--- config.mk ---
export PLATFORM = ihp-sg13g2
export DESIGN_NAME = pipe_hazard_ctrl_flat
export DESIGN_NICKNAME = d
export VERILOG_FILES = /design/src/rtl/pipe_hazard_ctrl_pkg.sv /design/src/rtl/pipe_hazard_ctrl_if.sv /design/src/rtl/pipe_hazard_ctrl_md_occupancy_fsm.sv /design/src/rtl/pipe_hazard_ctrl.sv /design/src/flat_wrapper.sv
export SDC_FILE = /design/constraint.sdc
export NUM_CORES = 1
export LEC_CHECK = 0
export BUFFER_PORTS_ARGS = -buffer_cell sg13g2_buf_4
export CAP_MARGIN = 10
export CELL_PAD_IN_SITES_DETAIL_PLACEMENT = 1
export CELL_PAD_IN_SITES_GLOBAL_PLACEMENT = 1
export CORE_AREA = 24 24 87 90
export CTS_BUF_LIST = sg13g2_buf_4
export DETAILED_ROUTE_END_ITERATION = 6
export DIE_AREA = 0 0 111 114
export HOLD_SLACK_MARGIN = 0.08
export PLACE_DENSITY_LB_ADDON = 0.1
export SYNTH_ARGS = -nofsm -noshare
export SYNTH_HDL_FRONTEND = slang
export SYNTH_SLANG_ARGS = --single-unit
--- constraint.sdc ---
create_clock -name clk -period 1.4 [get_ports clk]
set_input_delay 0.35 -clock clk [delete_from_list [all_inputs] [get_ports clk]]
set_output_delay 0.35 -clock clk [all_outputs]
set_load 0.01 [all_outputs]
--- src/rtl/pipe_hazard_ctrl_pkg.sv ---
// Shared encodings for the hazard controller, the decoder and the ALU:
// mul/div opcodes and the occupancy FSM state type.
package pipe_hazard_ctrl_pkg;

    typedef logic [1:0] md_op_t;

    localparam md_op_t MD_NONE = 2'b00;
    localparam md_op_t MD_MUL  = 2'b01;
    localparam md_op_t MD_DIV  = 2'b10;

    typedef logic [0:0] md_state_t;

    localparam md_state_t ST_IDLE = 1'b0;
    localparam md_state_t ST_BUSY = 1'b1;

    function automatic int max_int(input int a, input int b);
        return (a > b) ? a : b;
    endfunction

endpackage

--- src/rtl/pipe_hazard_ctrl_if.sv ---
// ID/EX hazard inputs and segment-register stall/clear outputs.
// master = pipeline side, slave = hazard controller.
interface pipe_hazard_ctrl_if;
    import pipe_hazard_ctrl_pkg::*;

    logic [4:0] id_rs;
    logic [4:0] id_rt;
    logic       id_rs_ren;
    logic       id_rt_ren;
    logic [1:0] id_rhilo;
    logic       ex_load;
    logic       ex_regwen;
    logic [5:0] ex_wreg;
    md_op_t     ex_md_op;
    logic       exc_flush;

    logic       if_stall;
    logic       id_stall;
    logic       ex_stall;
    logic       id_ex_clr;
    logic       ex_mem_clr;
    logic       if_id_clr;
    logic       md_busy;
    logic       md_done;

    modport master (
        output id_rs, id_rt, id_rs_ren, id_rt_ren, id_rhilo,
               ex_load, ex_regwen, ex_wreg, ex_md_op, exc_flush,
        input  if_stall, id_stall, ex_stall, id_ex_clr, ex_mem_clr,
               if_id_clr, md_busy, md_done
    );

    modport slave (
        input  id_rs, id_rt, id_rs_ren, id_rt_ren, id_rhilo,
               ex_load, ex_regwen, ex_wreg, ex_md_op, exc_flush,
        output if_stall, id_stall, ex_stall, id_ex_clr, ex_mem_clr,
               if_id_clr, md_busy, md_done
    );

endinterface

--- src/rtl/pipe_hazard_ctrl_md_occupancy_fsm.sv ---
// Mul/div occupancy tracker: busy from the issue cycle through N cycles total,
// md_done on the last one. A flush or reset abandons the operation silently.
module md_occupancy_fsm
    import pipe_hazard_ctrl_pkg::*;
#(
    parameter int MUL_CYCLES = 4,
    parameter int DIV_CYCLES = 33
) (
    input  logic   clk,
    input  logic   resetn,
    input  md_op_t md_op,
    input  logic   exc_flush,
    output logic   md_busy,
    output logic   md_done
);

    localparam int CNT_W = $clog2(max_int(MUL_CYCLES, DIV_CYCLES));
    localparam logic [CNT_W-1:0] MUL_INIT = CNT_W'(MUL_CYCLES - 2);
    localparam logic [CNT_W-1:0] DIV_INIT = CNT_W'(DIV_CYCLES - 2);

    md_state_t        state;
    logic [CNT_W-1:0] cnt;
    logic             start;

    // Issue cycle counts as busy so the stall already covers it.
    assign start   = resetn & (state == ST_IDLE) & !exc_flush &
                     ((md_op == MD_MUL) | (md_op == MD_DIV));
    assign md_busy = (state == ST_BUSY) | start;
    assign md_done = (state == ST_BUSY) & (cnt == '0) & !exc_flush;

    always_ff @(posedge clk or negedge resetn) begin
        if (!resetn) begin
            state <= ST_IDLE;
            cnt   <= '0;
        end else begin
            case (state)
                ST_IDLE: begin
                    if (start) begin
                        state <= ST_BUSY;
                        cnt   <= (md_op == MD_DIV) ? DIV_INIT : MUL_INIT;
                    end
                end
                default: begin
                    if (exc_flush || cnt == '0) state <= ST_IDLE;
                    else                        cnt   <= cnt - 1'b1;
                end
            endcase
        end
    end

endmodule

--- src/rtl/pipe_hazard_ctrl.sv ---
// Stall/flush sequencer for if_id, id_ex and ex_mem: load-use and HI/LO
// hazard detection plus the flush > mul/div > hazard priority mux.
module pipe_hazard_ctrl
    import pipe_hazard_ctrl_pkg::*;
#(
    parameter int MUL_CYCLES = 4,
    parameter int DIV_CYCLES = 33
) (
    input  logic               clk,
    input  logic               resetn,
    pipe_hazard_ctrl_if.slave  hz
);

    logic       md_busy;
    logic       md_done;
    logic [4:0] ex_gpr;
    logic       lu;
    logic       hilo;
    logic       unused_wreg_msb;

    md_occupancy_fsm #(
        .MUL_CYCLES (MUL_CYCLES),
        .DIV_CYCLES (DIV_CYCLES)
    ) u_md_fsm (
        .clk       (clk),
        .resetn    (resetn),
        .md_op     (hz.ex_md_op),
        .exc_flush (hz.exc_flush),
        .md_busy   (md_busy),
        .md_done   (md_done)
    );

    assign ex_gpr          = hz.ex_wreg[4:0];
    assign unused_wreg_msb = hz.ex_wreg[5];

    assign lu   = hz.ex_load & hz.ex_regwen & (ex_gpr != 5'd0) &
                  ((hz.id_rs_ren & (hz.id_rs == ex_gpr)) |
                   (hz.id_rt_ren & (hz.id_rt == ex_gpr)));
    // A HI/LO read in the md_done cycle picks up the forwarded result.
    assign hilo = (|hz.id_rhilo) & md_busy & !md_done;

    assign hz.md_busy = md_busy;
    assign hz.md_done = md_done;

    always_comb begin
        hz.if_stall   = 1'b0;
        hz.id_stall   = 1'b0;
        hz.ex_stall   = 1'b0;
        hz.id_ex_clr  = 1'b0;
        hz.ex_mem_clr = 1'b0;
        hz.if_id_clr  = 1'b0;
        if (!resetn) begin
            // everything held low while in reset
        end else if (hz.exc_flush) begin
            hz.if_id_clr  = 1'b1;
            hz.id_ex_clr  = 1'b1;
            hz.ex_mem_clr = 1'b1;
        end else if (md_busy && !md_done) begin
            hz.if_stall   = 1'b1;
            hz.id_stall   = 1'b1;
            hz.ex_stall   = 1'b1;
            hz.ex_mem_clr = 1'b1;
        end else if (lu || hilo) begin
            hz.if_stall  = 1'b1;
            hz.id_stall  = 1'b1;
            hz.id_ex_clr = 1'b1;
        end
    end

endmodule

--- src/flat_wrapper.sv ---
// flat-port wrapper written by rule: the top's interface ports become plain ports
module pipe_hazard_ctrl_flat import pipe_hazard_ctrl_pkg::*;
#(
    parameter int MUL_CYCLES = 4,
    parameter int DIV_CYCLES = 33
)
  (clk, resetn, hz_id_rs, hz_id_rt, hz_id_rs_ren, hz_id_rt_ren, hz_id_rhilo, hz_ex_load, hz_ex_regwen, hz_ex_wreg, hz_ex_md_op, hz_exc_flush, hz_if_stall, hz_id_stall, hz_ex_stall, hz_id_ex_clr, hz_ex_mem_clr, hz_if_id_clr, hz_md_busy, hz_md_done);
  pipe_hazard_ctrl_if hz_i ();
  input  logic clk;
  input  logic resetn;
  input wire logic [$bits(hz_i.id_rs)-1:0] hz_id_rs;
  input wire logic [$bits(hz_i.id_rt)-1:0] hz_id_rt;
  input wire logic [$bits(hz_i.id_rs_ren)-1:0] hz_id_rs_ren;
  input wire logic [$bits(hz_i.id_rt_ren)-1:0] hz_id_rt_ren;
  input wire logic [$bits(hz_i.id_rhilo)-1:0] hz_id_rhilo;
  input wire logic [$bits(hz_i.ex_load)-1:0] hz_ex_load;
  input wire logic [$bits(hz_i.ex_regwen)-1:0] hz_ex_regwen;
  input wire logic [$bits(hz_i.ex_wreg)-1:0] hz_ex_wreg;
  input wire logic [$bits(hz_i.ex_md_op)-1:0] hz_ex_md_op;
  input wire logic [$bits(hz_i.exc_flush)-1:0] hz_exc_flush;
  output wire logic [$bits(hz_i.if_stall)-1:0] hz_if_stall;
  output wire logic [$bits(hz_i.id_stall)-1:0] hz_id_stall;
  output wire logic [$bits(hz_i.ex_stall)-1:0] hz_ex_stall;
  output wire logic [$bits(hz_i.id_ex_clr)-1:0] hz_id_ex_clr;
  output wire logic [$bits(hz_i.ex_mem_clr)-1:0] hz_ex_mem_clr;
  output wire logic [$bits(hz_i.if_id_clr)-1:0] hz_if_id_clr;
  output wire logic [$bits(hz_i.md_busy)-1:0] hz_md_busy;
  output wire logic [$bits(hz_i.md_done)-1:0] hz_md_done;
  assign hz_i.id_rs = hz_id_rs;
  assign hz_i.id_rt = hz_id_rt;
  assign hz_i.id_rs_ren = hz_id_rs_ren;
  assign hz_i.id_rt_ren = hz_id_rt_ren;
  assign hz_i.id_rhilo = hz_id_rhilo;
  assign hz_i.ex_load = hz_ex_load;
  assign hz_i.ex_regwen = hz_ex_regwen;
  assign hz_i.ex_wreg = hz_ex_wreg;
  assign hz_i.ex_md_op = hz_ex_md_op;
  assign hz_i.exc_flush = hz_exc_flush;
  assign hz_if_stall = hz_i.if_stall;
  assign hz_id_stall = hz_i.id_stall;
  assign hz_ex_stall = hz_i.ex_stall;
  assign hz_id_ex_clr = hz_i.id_ex_clr;
  assign hz_ex_mem_clr = hz_i.ex_mem_clr;
  assign hz_if_id_clr = hz_i.if_id_clr;
  assign hz_md_busy = hz_i.md_busy;
  assign hz_md_done = hz_i.md_done;
  pipe_hazard_ctrl #(.MUL_CYCLES(MUL_CYCLES), .DIV_CYCLES(DIV_CYCLES)) u_core (.clk(clk), .resetn(resetn), .hz(hz_i));
endmodule
# Word-level counts from Yosys, hierarchy flattened
# Index checks and enable logic that the tools add are counted.
totals:
  ff_bits: 7
  latch_bits: 0
  ramBits: 0
  rom_bits: 0
  out_inout_bits: 8
  word_cells: 55
  memories: 0
classes:
  addsub: 1
  multipliers: 0
  div: 0
  order_cmp: 0
  eq_ne: 5
  shifts: 0
  n_mux: 21
  n_bitwise: 16
  n_reduce_logical: 10
op_table:
  columns: ["operator", "count"]
  rows:
  - ["6-bit two-way mux", 3]
  - ["1-bit two-way mux", 17]
  - ["1-bit AND", 12]
  - ["5-bit == test", 2]
  - ["6-bit zero test", 1]
  - ["6-bit by 1-bit subtractor with 6-bit output, second input constant", 1]
  - ["5-bit two-way mux", 1]
  - ["5-bit nonzero test", 1]
  - ["1-bit OR", 3]
  - ["2-bit by 1-bit == test with 1-bit output, second input constant", 1]
  - ["2-bit == test, second input constant", 1]
  - ["1-bit zero test", 2]
  - ["1-bit logical OR", 2]
  - ["2-bit inequality test, second input constant", 1]
  - ["2-bit AND reduction", 1]
  - ["2-bit nonzero test", 1]
  - ["2-bit OR reduction", 1]
  - ["1-bit logical AND", 1]
  - ["1-bit inverter", 1]

# Depth between registers and ports, before layout
# Gate-level depths: netlist (run 1).
depth:
  depth_word: 12
  depth_mapped: 6

# Modules after synthesis
# Synthesis (run 1) repeated with hierarchy kept, for this count alone.
hier_totals:
  cells_unflattened: 81
  hier_area_um2: 1103.1
modules_own_cells:
  columns: ["module", "n_inst", "cells_per_inst", "area_per_inst_um2", "seq_area_each_um2"]
  rows:
  - ["md_occupancy_fsm", 1, 49, 747.5, 342.9]
  - ["pipe_hazard_ctrl", 1, 32, 355.6, 0.0]

# Worst setup path after synthesis (run 1)
# Ideal clock, no wire load.
synth_path:
  path_type: "in2out"
  startpoint: "input hz_ex_wreg[0]"
  endpoint: "output hz_if_stall"
  t_arrival_ns: 1.047
  required_ns: 1.050
  slack_ns: 0.003
  stages: 6
  path_buffers: 1
  path_cell_list: "xor2_1 -> nor4_1 -> nand3_1 -> and2_1 -> o21ai_1 -> buf_1"
synth_via:
  elab_chain_cells: 9
synth_rtl:
  columns: ["item", "line", "source"]
  rows:
  - ["start: declaration", "flat_wrapper.sv:18", "input wire logic [$bits(hz_i.ex_wreg)-1:0] hz_ex_wreg;"]
  - ["5-bit == test (on tied branches)", "pipe_hazard_ctrl.sv:37, pipe_hazard_ctrl.sv:38", null]
  - ["1-bit AND (on tied branches)", "pipe_hazard_ctrl.sv:37, pipe_hazard_ctrl.sv:38", null]
  - ["1-bit OR", "pipe_hazard_ctrl.sv:37", "((hz.id_rs_ren & (hz.id_rs == ex_gpr)) |"]
  - ["1-bit AND (*)", "pipe_hazard_ctrl.sv:36", "assign lu = hz.ex_load & hz.ex_regwen & (ex_gpr != 5'd0) &"]
  - ["1-bit logical OR (*)", "pipe_hazard_ctrl.sv:63", "end else if (lu || hilo) begin"]
  - ["1-bit two-way mux (*) (4 in series)", null, null]
  - ["end: declaration", "flat_wrapper.sv:21", "output wire logic [$bits(hz_i.if_stall)-1:0] hz_if_stall;"]
# Every way passes the cells marked *; elsewhere a longest branch is shown, timed or not.

# Worst setup path in the final report (run 1)
layout_path:
  startpoint: "register u_core.u_md_fsm.cnt[3]"
  endpoint: "output hz_id_ex_clr"
layout_via:
  elab_chain_cells: 10
layout_rtl:
  columns: ["item", "line", "source"]
  rows:
  - ["start: declaration", "pipe_hazard_ctrl_md_occupancy_fsm.sv:22", "logic [CNT_W-1:0] cnt;"]
  - ["start signal: assignment", "pipe_hazard_ctrl_md_occupancy_fsm.sv:40", "cnt <= (md_op == MD_DIV) ? DIV_INIT : MUL_INIT;"]
  - ["start signal: assignment", "pipe_hazard_ctrl_md_occupancy_fsm.sv:45", "else cnt <= cnt - 1'b1;"]
  - ["6-bit zero test (*)", "pipe_hazard_ctrl_md_occupancy_fsm.sv:29", "assign md_done = (state == ST_BUSY) & (cnt == '0) & !exc_flush;"]
  - ["1-bit AND (*) (2 in series)", "pipe_hazard_ctrl_md_occupancy_fsm.sv:29", null]
  - ["1-bit zero test (*)", "pipe_hazard_ctrl.sv:40, pipe_hazard_ctrl.sv:58", null]
  - ["1-bit AND", "pipe_hazard_ctrl.sv:40", "assign hilo = (|hz.id_rhilo) & md_busy & !md_done;"]
  - ["1-bit logical OR", "pipe_hazard_ctrl.sv:63", null]
  - ["1-bit two-way mux", "pipe_hazard_ctrl.sv:63", null]
  - ["1-bit two-way mux (*)", "pipe_hazard_ctrl.sv:58", "end else if (md_busy && !md_done) begin"]
  - ["1-bit two-way mux (*)", "pipe_hazard_ctrl.sv:54", "end else if (hz.exc_flush) begin"]
  - ["1-bit two-way mux (*)", "pipe_hazard_ctrl.sv:52", "if (!resetn) begin"]
  - ["end: declaration", "flat_wrapper.sv:24", "output wire logic [$bits(hz_i.id_ex_clr)-1:0] hz_id_ex_clr;"]
# Marks and branches as above.

==> results of run 1 <==
-- cells by family (layout without fill, tap and decap cells) --
| group | count (synthesis) | in the layout | share of synthesized area |
|---|---|---|---|
| AND/OR/NAND/NOR | 32 | 32 | 0.2887 |
| AO/OA/AOI/OAI | 20 | 20 | 0.1735 |
| XOR/XNOR | 11 | 11 | 0.1512 |
| buffers and inverters | 11 | 65 | 0.06186 |
| flip-flops | 7 | 7 | 0.3248 |
-- layer usage --
metal | GRT usage | share of wire | vias up
Metal1 | - | - | 387
Metal2 | 0.1076 | 0.58 | 307
Metal3 | 0.05740 | 0.42 | 2
Metal4 | 0 | 0.0027 | 0
Metal5 | 0 | 0 | -
-- per-stage QoR --
step | hold WS [ns] | power [µW] | setup WS, ns | utilization
final | 0.2999 | 715.3 | -0.1670 | 0.4676
after floorplan | 0.2651 | 450.0 | 0.002597 | -
after CTS | 0.3051 | 709.5 | -0.1514 | 0.4585
after global routing | 0.3381 | 758.3 | -0.2560 | 0.4676
after detailed placement | 0.2939 | 560.3 | -0.2226 | 0.4265
after global placement | 0.2855 | 553.7 | -0.1837 | 0.4265
-- flip-flops by register name, indices dropped and copies added (netlist names) --
name                   cells
u_core.u_md_fsm.cnt        6
u_core.u_md_fsm.state      1
-- power by group --
group	switching (µW)	total [µW]	internal [µW]
clock network	51.1	132	80.4
logic	112	229	117
registers	16.8	355	338
total	180	715	536
-- cells in the mapped netlist, drive strengths merged --
cell / number
nor4: 4
nand2: 10
dfrbpq: 7
o21ai: 13
nand3: 5
nor3: 2
xor2: 9
or2: 1
nand2b: 1
buf: 1
nand3b: 1
nor2: 3
a21oi: 6
inv: 10
nor2b: 1
or4: 1
and2: 3
xnor2: 2
a22oi: 1
-- placed cells by master (no fill, tap or decap) --
cell,n
nor3_1,1
a22oi_1,1
nor3_2,1
inv_2,2
xnor2_1,2
nor2_1,3
nor4_1,1
buf_16,1
nand2b_1,1
a21oi_1,6
nor4_2,3
or2_1,1
inv_1,9
and2_1,2
nand3b_1,1
nand3_1,5
buf_8,3
buf_1,20
dfrbpq_1,5
xor2_1,9
o21ai_1,13
nand2_2,1
nand2_1,9
and2_2,1
nor2b_1,1
buf_4,30
or4_1,1
dfrbpq_2,2
-- how the worst min path moves through the flow --
stage                                   to                   start
floorplan           u_core.u_md_fsm.cnt[5]  u_core.u_md_fsm.cnt[5]
global placement    u_core.u_md_fsm.cnt[5]  u_core.u_md_fsm.cnt[5]
detailed placement  u_core.u_md_fsm.cnt[3]  u_core.u_md_fsm.cnt[3]
CTS                 u_core.u_md_fsm.cnt[5]  u_core.u_md_fsm.cnt[5]
global route        u_core.u_md_fsm.cnt[5]  u_core.u_md_fsm.cnt[5]
finish              u_core.u_md_fsm.cnt[5]  u_core.u_md_fsm.cnt[5]
-- area by class of cell --
| type | instances | area, µm² | area share |
|---|---|---|---|
| clock buffers | 3 | 43.55 | 0.02449 |
| flip-flops and latches | 7 | 346.6 | 0.1949 |
| clock inverters | 1 | 5.443 | 0.003061 |
| inverters | 10 | 58.06 | 0.03265 |
| repair buffers | 51 | 653.2 | 0.3673 |
| multi-input cells | 63 | 671.3 | 0.3776 |
-- timing repair --
| action | in CTS | in global routing |
|---|---|---|
| setup buffers | 4 | 0 |
| gates resized for setup | 6 | 4 |
| pin swaps | 5 | 1 |
| endpoints found under the setup margin | 6 | 6 |
-- worst register-to-register path, delay by kind of cell (launching register included) --
kind	cells	stage delay, ns
simple gates	4	0.49
buf+inv	2	0.23
flops	1	0.19
compound gates	1	0.07
==> metrics, run 1 <==
TritonRoute pass-1 iters 4; Synth area leader dfrbpq_1; status finished, violations left; WL/cell 24.44 µm; sequential fraction of the synthesis area 0.3248; Rel. slew slack 0.9178; Worst Reg-to-Reg Cells 7; first-pass GRT wire length 5328 µm; max-fanout violation count 0; WL final 3300 µm; Synth Instances 81; worst hold path depth 2; io pins 35; mapped cell area 0.001056 mm²; Total GRT Usage 0.03952; crit-path cells or4_1, nor4_2, a22oi_1, nand3b_1, o21ai_1, buf_4; Worst Setup SP u_core.u_md_fsm.cnt[3]; CP max stage delay 0.23 ns; unrepaired setup endpoints after global routing yes; clock input transition at the sequential cells of the worst setup and hold paths 0.03 ns; vias in the first global route 824; crit path time final 1.567 ns; port bufs 31; CP Capture Point hz_id_ex_clr; H-tree Lvls 1; CTS tree built; Crit Reg-Reg Endpoint u_core.u_md_fsm.cnt[2]; TritonCTS buffer count 3; Final Worst Setup Slack -0.1670 ns; DRT antenna net count 0; yosys warns 1; via density per instance between 5 and 6; Starting Density 0.2777; Top Family by Delay on Critical Path simple AND/OR/NAND/NOR gates; violated checks negative setup slack; ANT cells 0; stages on the worst setup path 6; nets@finish around 160; ratio of cells with drive above 1 in the final layout 0.3259; type of the worst min-delay path register to register; worst reg2reg path startpoint u_core.u_md_fsm.cnt[3]; setup TNS -0.5848 ns; max-slew violations 0; worst-margin pin slew 0.2061 ns; post-synth top area share 0.3248; final setup skew 0.0001810 ns; synthesized area per cell approximately 13 µm²; syn nets 108; Metal2 WL roughly 1900 µm; CP max FO 2; Rows 16; CP Buf/Inv Count 1; Core ar. between 0.003 and 0.004 mm²; DP Wirelength 2834 µm; Tap Cells 0; Distinct cells, synth 23; largest net degree at the start of global routing 8; Final Cell Area 0.001778 mm²; Max IR drop VDD 3.074 mV; critical path class register to output pin; antenna violations before repair 0; Crit path required time 1.05 ns; Chip Width 111 µm; Crit. End Element output pin; dpl cells 128; crit path DAT 1.22 ns; Metal3 routed WL 1386 µm; Area Growth Syn to Fin 68.38%; Skew-Pair Late Insertion Delay 0.16 ns; GP Congestion 0.5161; static leakage 0.1279 µW; Yosys reg bits 7; die footprint 0.01265 mm²; Initial DRC Count 20; number of fill cells in the layout 275; Final Hold Fails 0; top cells by area, synth dfrbpq_1 32%, xor2_1 12%, o21ai_1 11%, nand2_1 6.2%, a21oi_1 5.2%; f_max 638.1 MHz; Clock Tree Root buf_4; PwrDens between 400 and 500 mW/mm²; Clock Sinks 7; period utilization 1.119; Slowest cell on crit path or4_1; Finished Layout Cells 135; grt ovf 0; # Max-Cap Violations 0; clock buffer depth 2; # DRC 0; final setup fails 5; cts hold-fix bufs 0; Startpoint Class register; total vias in the final route 696; worst reg-to-reg setup slack 0.31 ns; routed wl Metal4 9 µm; Die Y about 110 µm; placed cell area roughly 0.0016 mm²
(Power assumes the default switching activity.)
==> inputs of run 2 (changes only) <==
--- a/config.mk
+++ b/config.mk
@@ -9,10 +9,10 @@
 export CAP_MARGIN = 10
 export CELL_PAD_IN_SITES_DETAIL_PLACEMENT = 1
 export CELL_PAD_IN_SITES_GLOBAL_PLACEMENT = 1
-export CORE_AREA = 24 24 87 90
+export CORE_AREA = 18 18 81 84
 export CTS_BUF_LIST = sg13g2_buf_4
 export DETAILED_ROUTE_END_ITERATION = 6
-export DIE_AREA = 0 0 111 114
+export DIE_AREA = 0 0 99 102
 export HOLD_SLACK_MARGIN = 0.08
 export PLACE_DENSITY_LB_ADDON = 0.1
 export SYNTH_ARGS = -nofsm -noshare
==> run 2 against run 1 <==
Compared with the run above: the run still ends with negative setup slack unresolved; core utilization down 1.7 points; clock-buffer cell count is the same; largest power group unchanged; non-clock buffer count rose by 3; sequential power about the same; cell area is 1.5% higher.
==> metrics, run 2 (synthesis results as in run 1) <==
Core ar. 0.004010 mm² (was 0.003803 mm²); WL final 3192 µm (was 3300 µm); number of fill cells in the layout 295 (was 275); Starting Density 0.2633 (was 0.2777); # DRC 0 (unchanged); final setup skew 0.0002732 ns (was 0.0001810 ns); # Max-Cap Violations 0 (unchanged); Skew-Pair Late Insertion Delay 0.16 ns (about the same); commonest non-fill, non-tap cell in the layout buf_4 (unchanged); Area Growth Syn to Fin 70.96% (was 68.38%); total vias in the final route 718 (was 696); vias in the first global route 815 (was 824); Final Worst Setup Slack -0.1388 ns (was -0.1670 ns); Startpoint Class register (unchanged); Metal3 Use GR 0.06949 (was 0.05740); multi-input combinational cell area 676.8 µm² (was 671.3 µm²); Top Registers u_core.u_md_fsm.cnt x6, u_core.u_md_fsm.state x1 (unchanged); type of the worst min-delay path register to register (unchanged); cts hold-fix bufs 0 (unchanged); most frequent cells in the layout 30 x buf_4, 22 x buf_1, 13 x o21ai_1 (was 30 x buf_4, 20 x buf_1, 13 x o21ai_1); WL/cell 23.13 µm (was 24.44 µm); static leakage 0.1388 µW (was 0.1279 µW); Storage cell area 344.7 µm² (was 346.6 µm²); Clock Tree Root buf_4 (unchanged); final setup fails 6 (was 5); busiest layer in global routing Metal2 (unchanged); GP Congestion 0.5312 (was 0.5161); Total GRT Usage 0.04683 (was 0.03952); violated checks negative setup slack (unchanged); CTS tree built (unchanged); via density per instance 5.203 (was 5.156); largest net degree at the start of global routing 8 (unchanged); port bufs 31 (unchanged); f_max 649.9 MHz (was 638.1 MHz); Die Y 102 µm (was 114 µm); DRT antenna net count 0 (unchanged); Rows 17 (was 16); critical path class register to output pin (unchanged); TritonCTS buffer count 3 (unchanged); max-fanout violation count 0 (unchanged); crit path DAT 1.19 ns (was 1.22 ns); Largest Register u_core.u_md_fsm.cnt (unchanged); die footprint 0.01010 mm² (was 0.01265 mm²); max-slew violations 0 (unchanged); clock buffer depth 2 (unchanged); Crit. End Element output pin (unchanged); CP max FO 2 (unchanged); io pins 35 (unchanged); grt ovf 0 (unchanged); H-tree Lvls 1 (unchanged); crit path time final 1.539 ns (was 1.567 ns); antenna violations before repair 0 (unchanged); period utilization 1.099 (was 1.119); ANT cells 0 (unchanged); Crit path required time 1.05 ns (about the same); worst-margin pin slew 0.2141 ns (was 0.2061 ns); number of flip-flops in the largest register 6 (unchanged); Initial DRC Count 28 (was 20); ratio of cells with drive above 1 in the final layout 0.3333 (was 0.3259); hold slack 0.2959 ns (was 0.2999 ns); status finished, violations left (unchanged); first-pass GRT wire length 5047 µm (was 5328 µm); Max IR drop VDD 1.235 mV (was 3.074 mV); placed cell area 0.001615 mm² (was 0.001622 mm²); Clock Sinks 7 (unchanged); Rel. slew slack 0.9146 (was 0.9178); GR Util Metal2 0.1189 (was 0.1076); clock input transition at the sequential cells of the worst setup and hold paths 0.03 ns (about the same); Chip Width 99 µm (was 111 µm); TritonRoute pass-1 iters 4 (unchanged); Metal4 Track Usage GR 0.004231 (was 0); nets@finish 166 (was 163); Final Cell Area 0.001805 mm² (was 0.001778 mm²); Final Hold Fails 0 (unchanged); PwrDens 395.5 mW/mm² (was 402.3 mW/mm²); unrepaired setup endpoints after global routing yes (unchanged); DP Wirelength 2666 µm (was 2834 µm); Tap Cells 0 (unchanged)
## run 2: worst max-delay path: stages, from the launching register on
cell and delay (ns):
dfrbpq_2 0.18, or4_1 0.22, nor4_2 0.16, a22oi_1 0.12, nand3b_1 0.12, o21ai_1 0.10
buf_4 0.12
## run 2: cell type report
class                      instances  share of cell area
multi-input combinational         63              0.3749
inverter                          10             0.03216
sequential                         7              0.1910
clock buffer                       3             0.02412
clock inverter                     1            0.003015
timing repair buffer              54              0.3749
## run 2: routing by layer
| layer | wire (µm) | part of all wire | vias to the layer above |
|---|---|---|---|
| Metal2 | 1758 | 0.55 | 312 |
| Metal4 | 115 | 0.036 | 0 |
| Metal5 | 0 | 0 | - |
| Metal3 | 1318 | 0.41 | 13 |
| Metal1 | - | - | 393 |
## run 2: final timing paths
check	to	cells after the start	slack [ns]	startpoint
min in group asynchronous	u_core.u_md_fsm.cnt[2]	2	0.64	resetn
setup reg to reg	u_core.u_md_fsm.cnt[2]	9	0.18	u_core.u_md_fsm.cnt[2]
hold reg to reg	u_core.u_md_fsm.cnt[5]	2	0.30	u_core.u_md_fsm.cnt[5]
max in group asynchronous	u_core.u_md_fsm.cnt[0]	2	0.74	resetn
hold / removal	u_core.u_md_fsm.cnt[5]	2	0.30	u_core.u_md_fsm.cnt[5]
setup / recovery	hz_id_ex_clr	6	-0.14	u_core.u_md_fsm.cnt[2]
## run 2: what timing repair did
| action | in CTS | in global routing |
|---|---|---|
| pin swaps | 11 | 6 |
| setup buffers | 5 | 2 |
| endpoints found under the setup margin | 6 | 6 |
| resized for setup | 7 | 5 |
## run 2: power by group
| part | switching (µW) | total, µW | internal [µW] |
|---|---|---|---|
| Combinational | 112 | 232 | 120 |
| Clock | 49.1 | 130 | 80.4 |
| Sequential | 16.3 | 353 | 336 |
| Total | 178 | 714 | 536 |
## run 2: through the flow
step           total power [µW]  cells    util  setup WS [ns]  setup TNS [ns]
2_1_floorplan             450.0     81       -       0.002597               0
3_3_place_gp              556.1    127  0.4027        -0.1879         -0.5086
3_5_place_dp              559.0    127  0.4027        -0.1729         -0.4508
4_1_cts                   711.5    136  0.4407        -0.1374         -0.5491
5_1_grt                   760.8    138  0.4502        -0.2513          -1.265
6_report                  714.0    138  0.4502        -0.1388         -0.7076
==> inputs of run 3 (changes only) <==
--- a/config.mk
+++ b/config.mk
@@ -15,6 +15,7 @@
 export DIE_AREA = 0 0 99 102
 export HOLD_SLACK_MARGIN = 0.08
 export PLACE_DENSITY_LB_ADDON = 0.1
+export SETUP_SLACK_MARGIN = 0.15
 export SYNTH_ARGS = -nofsm -noshare
 export SYNTH_HDL_FRONTEND = slang
 export SYNTH_SLANG_ARGS = --single-unit
==> run 3 against run 2 <==
Compared with the run above: clock skew is 0.0012 ns higher; sequential cell count stayed put; global-route usage is 0.094 points lower; via count is 3.6% lower; largest cell class is now non-clock buffers; first-iteration DRC count is 14% lower; fmax is 0.53% lower; largest power group unchanged; cell area is 1.2% higher; final cell count is 2.2% higher; combinational power is 4% higher; the run still ends with negative setup slack unresolved; die area stayed put.
==> metrics, run 3 (synthesis results as in run 1) <==
part of the power in combinational logic 0.334 (was 0.325); port bufs 31 (unchanged); Clk network pwr share 0.175 (was 0.182); io pins 35 (unchanged); clock input transition at the sequential cells of the worst setup and hold paths 0.03 ns (about the same); worst hold path depth 2 (unchanged); Startpoint Class register (unchanged); number of flip-flops in the largest register 6 (unchanged); Rel. slew slack 0.9116 (was 0.9146); placed cell area 0.001658 mm² (was 0.001615 mm²); Final Worst Setup Slack -0.1469 ns (was -0.1388 ns); H-tree Lvls 1 (unchanged); Clock Tree Root buf_4 (unchanged); worst reg-to-reg setup slack 0.29 ns (was 0.18 ns); unrepaired setup endpoints after global routing yes (unchanged); cts hold-fix bufs 0 (unchanged); Largest Register u_core.u_md_fsm.cnt (unchanged); status finished, violations left (unchanged); Rows 17 (unchanged); Die Y 102 µm (unchanged); PwrDens 395.3 mW/mm² (was 395.5 mW/mm²); part of the power in registers 0.491 (was 0.494); violated checks negative setup slack (unchanged); ANT cells 0 (unchanged); crit-path cells or4_1, nor4_2, a22oi_1, nand3b_1, o21ai_1, buf_4 (unchanged); CTS tree built (unchanged); Core ar. 0.004010 mm² (unchanged); largest net degree at the start of global routing 9 (was 8); Total GRT Usage 0.04589 (was 0.04683); Max IR drop VDD 0.6382 mV (was 1.235 mV); commonest non-fill, non-tap cell in the layout buf_4 (unchanged); Slowest cell on crit path or4_1 (unchanged); critical path class register to output pin (unchanged); CP max stage delay 0.23 ns (was 0.22 ns); Skew-Pair Late Insertion Delay 0.16 ns (about the same); Final Hold Fails 0 (unchanged); Clock Sinks 7 (unchanged); Crit. End Element output pin (unchanged); GP Congestion 0.5242 (was 0.5312); crit path DAT 1.20 ns (was 1.19 ns); ratio of cells with drive above 1 in the final layout 0.2979 (was 0.3333); Top Registers u_core.u_md_fsm.cnt x6, u_core.u_md_fsm.state x1 (unchanged); Switching Share 0.2454 (was 0.2487); final setup fails 6 (unchanged); WL final 3198 µm (was 3192 µm); TritonCTS buffer count 3 (unchanged); CP max FO 2 (unchanged); first-pass GRT wire length 5011 µm (was 5047 µm); worst reg2reg path startpoint u_core.u_md_fsm.cnt[1] (was u_core.u_md_fsm.cnt[2]); total vias in the final route 692 (was 718); internal power 544.8 µW (was 536.3 µW); Worst Reg-to-Reg Cells 7 (was 9); max-fanout violation count 0 (unchanged); antenna violations before repair 0 (unchanged); nets@finish 169 (was 166); Starting Density 0.2633 (unchanged); worst-margin pin slew 0.2217 ns (was 0.2141 ns); die footprint 0.01010 mm² (unchanged); Crit Reg-Reg Endpoint u_core.u_md_fsm.cnt[2] (unchanged); Crit path required time 1.05 ns (about the same); Initial DRC Count 24 (was 28); dpl ws -0.1606 ns (was -0.1729 ns); Area Growth Syn to Fin 73.02% (was 70.96%); via density per instance 4.908 (was 5.203); f_max 646.4 MHz (was 649.9 MHz); number of fill cells in the layout 302 (was 295); DRT antenna net count 0 (unchanged); type of the worst min-delay path register to register (unchanged); Net Switching 177.2 µW (was 177.6 µW); CP Buf/Inv Count 1 (unchanged); DP Wirelength 2741 µm (was 2666 µm); period utilization 1.105 (was 1.099); static leakage 0.1360 µW (was 0.1388 µW); # Max-Cap Violations 0 (unchanged); WL/cell 22.68 µm (was 23.13 µm); clock buffer depth 2 (unchanged); hold slack 0.3044 ns (was 0.2959 ns); grt ovf 0 (unchanged); Final Cell Area 0.001827 mm² (was 0.001805 mm²); TritonRoute pass-1 iters 4 (unchanged); post-layout power 722.2 µW (was 714.0 µW); final setup skew 0.001494 ns (was 0.0002732 ns); most frequent cells in the layout 32 x buf_4, 25 x buf_1, 13 x o21ai_1 (was 30 x buf_4, 22 x buf_1, 13 x o21ai_1); crit path time final 1.547 ns (was 1.539 ns); worst hold path endpoint u_core.u_md_fsm.cnt[3] (was u_core.u_md_fsm.cnt[5]); Hold Startpoint u_core.u_md_fsm.cnt[3] (was u_core.u_md_fsm.cnt[5]); Chip Width 99 µm (unchanged); vias in the first global route 795 (was 815); Top Family by Delay on Critical Path simple AND/OR/NAND/NOR gates (unchanged); Post-Route Utilization 0.4557 (was 0.4502); # DRC 0 (unchanged); max-slew violations 0 (unchanged); Tap Cells 0 (unchanged)
## run 3: layer usage
| layer | global-route usage | routed length [µm] |
|---|---|---|
| Metal2 | 0.1218 | 1959 |
| Metal5 | 0 | 0 |
| Metal4 | 0 | 21 |
| Metal3 | 0.06726 | 1217 |
## run 3: layout make-up
cell class                      count  area, µm²  area share
Inverter                           10      58.06     0.03178
Sequential cell                     7      344.7      0.1887
Clock inverter                      1      5.443    0.002979
Timing Repair Buffer               57      716.7      0.3923
Clock buffer                        3      43.55     0.02383
Multi-Input combinational cell     63      658.6      0.3605
## run 3: per-stage QoR
stage	TNS, ns	instances
2_1_floorplan	0	81
3_3_place_gp	-0.4535	132
3_5_place_dp	-0.4161	132
4_1_cts	-0.6256	139
5_1_grt	-1.093	141
6_report	-0.5376	141
## run 3: power groups by stage
stage | sequential [µW] | combinational [µW] | clock (µW)
5_1_grt | 360 | 273 | 138
3_5_place_dp | 356 | 212 | 0
6_report | 355 | 241 | 127
2_1_floorplan | 360 | 90.0 | 0
4_1_cts | 354 | 232 | 128
3_3_place_gp | 354 | 209 | 0
## run 3: timing repair
item | CTS | global route
pin swaps | 6 | 5
setup buffers | 3 | 2
gates resized for setup | 5 | 2
setup endpoints to repair | 6 | 6
## run 3: worst max-delay path by stage
stage | from | end | slack [ns] | depth (start not counted)
2_1_floorplan | hz_ex_wreg[0] | hz_if_stall | 0.02 | 6
3_3_place_gp | hz_ex_wreg[0] | hz_id_stall | -0.17 | 7
3_5_place_dp | hz_ex_wreg[0] | hz_id_stall | -0.16 | 7
4_1_cts | u_core.u_md_fsm.cnt[0] | hz_id_ex_clr | -0.16 | 6
5_1_grt | u_core.u_md_fsm.cnt[1] | hz_id_ex_clr | -0.26 | 6
6_report | u_core.u_md_fsm.cnt[1] | hz_id_ex_clr | -0.15 | 6
## run 3: worst min-delay path, cell delays in order (launching register included)
cell and delay, ns:
dfrbpq_1 0.18, o21ai_1 0.05, o21ai_1 0.04
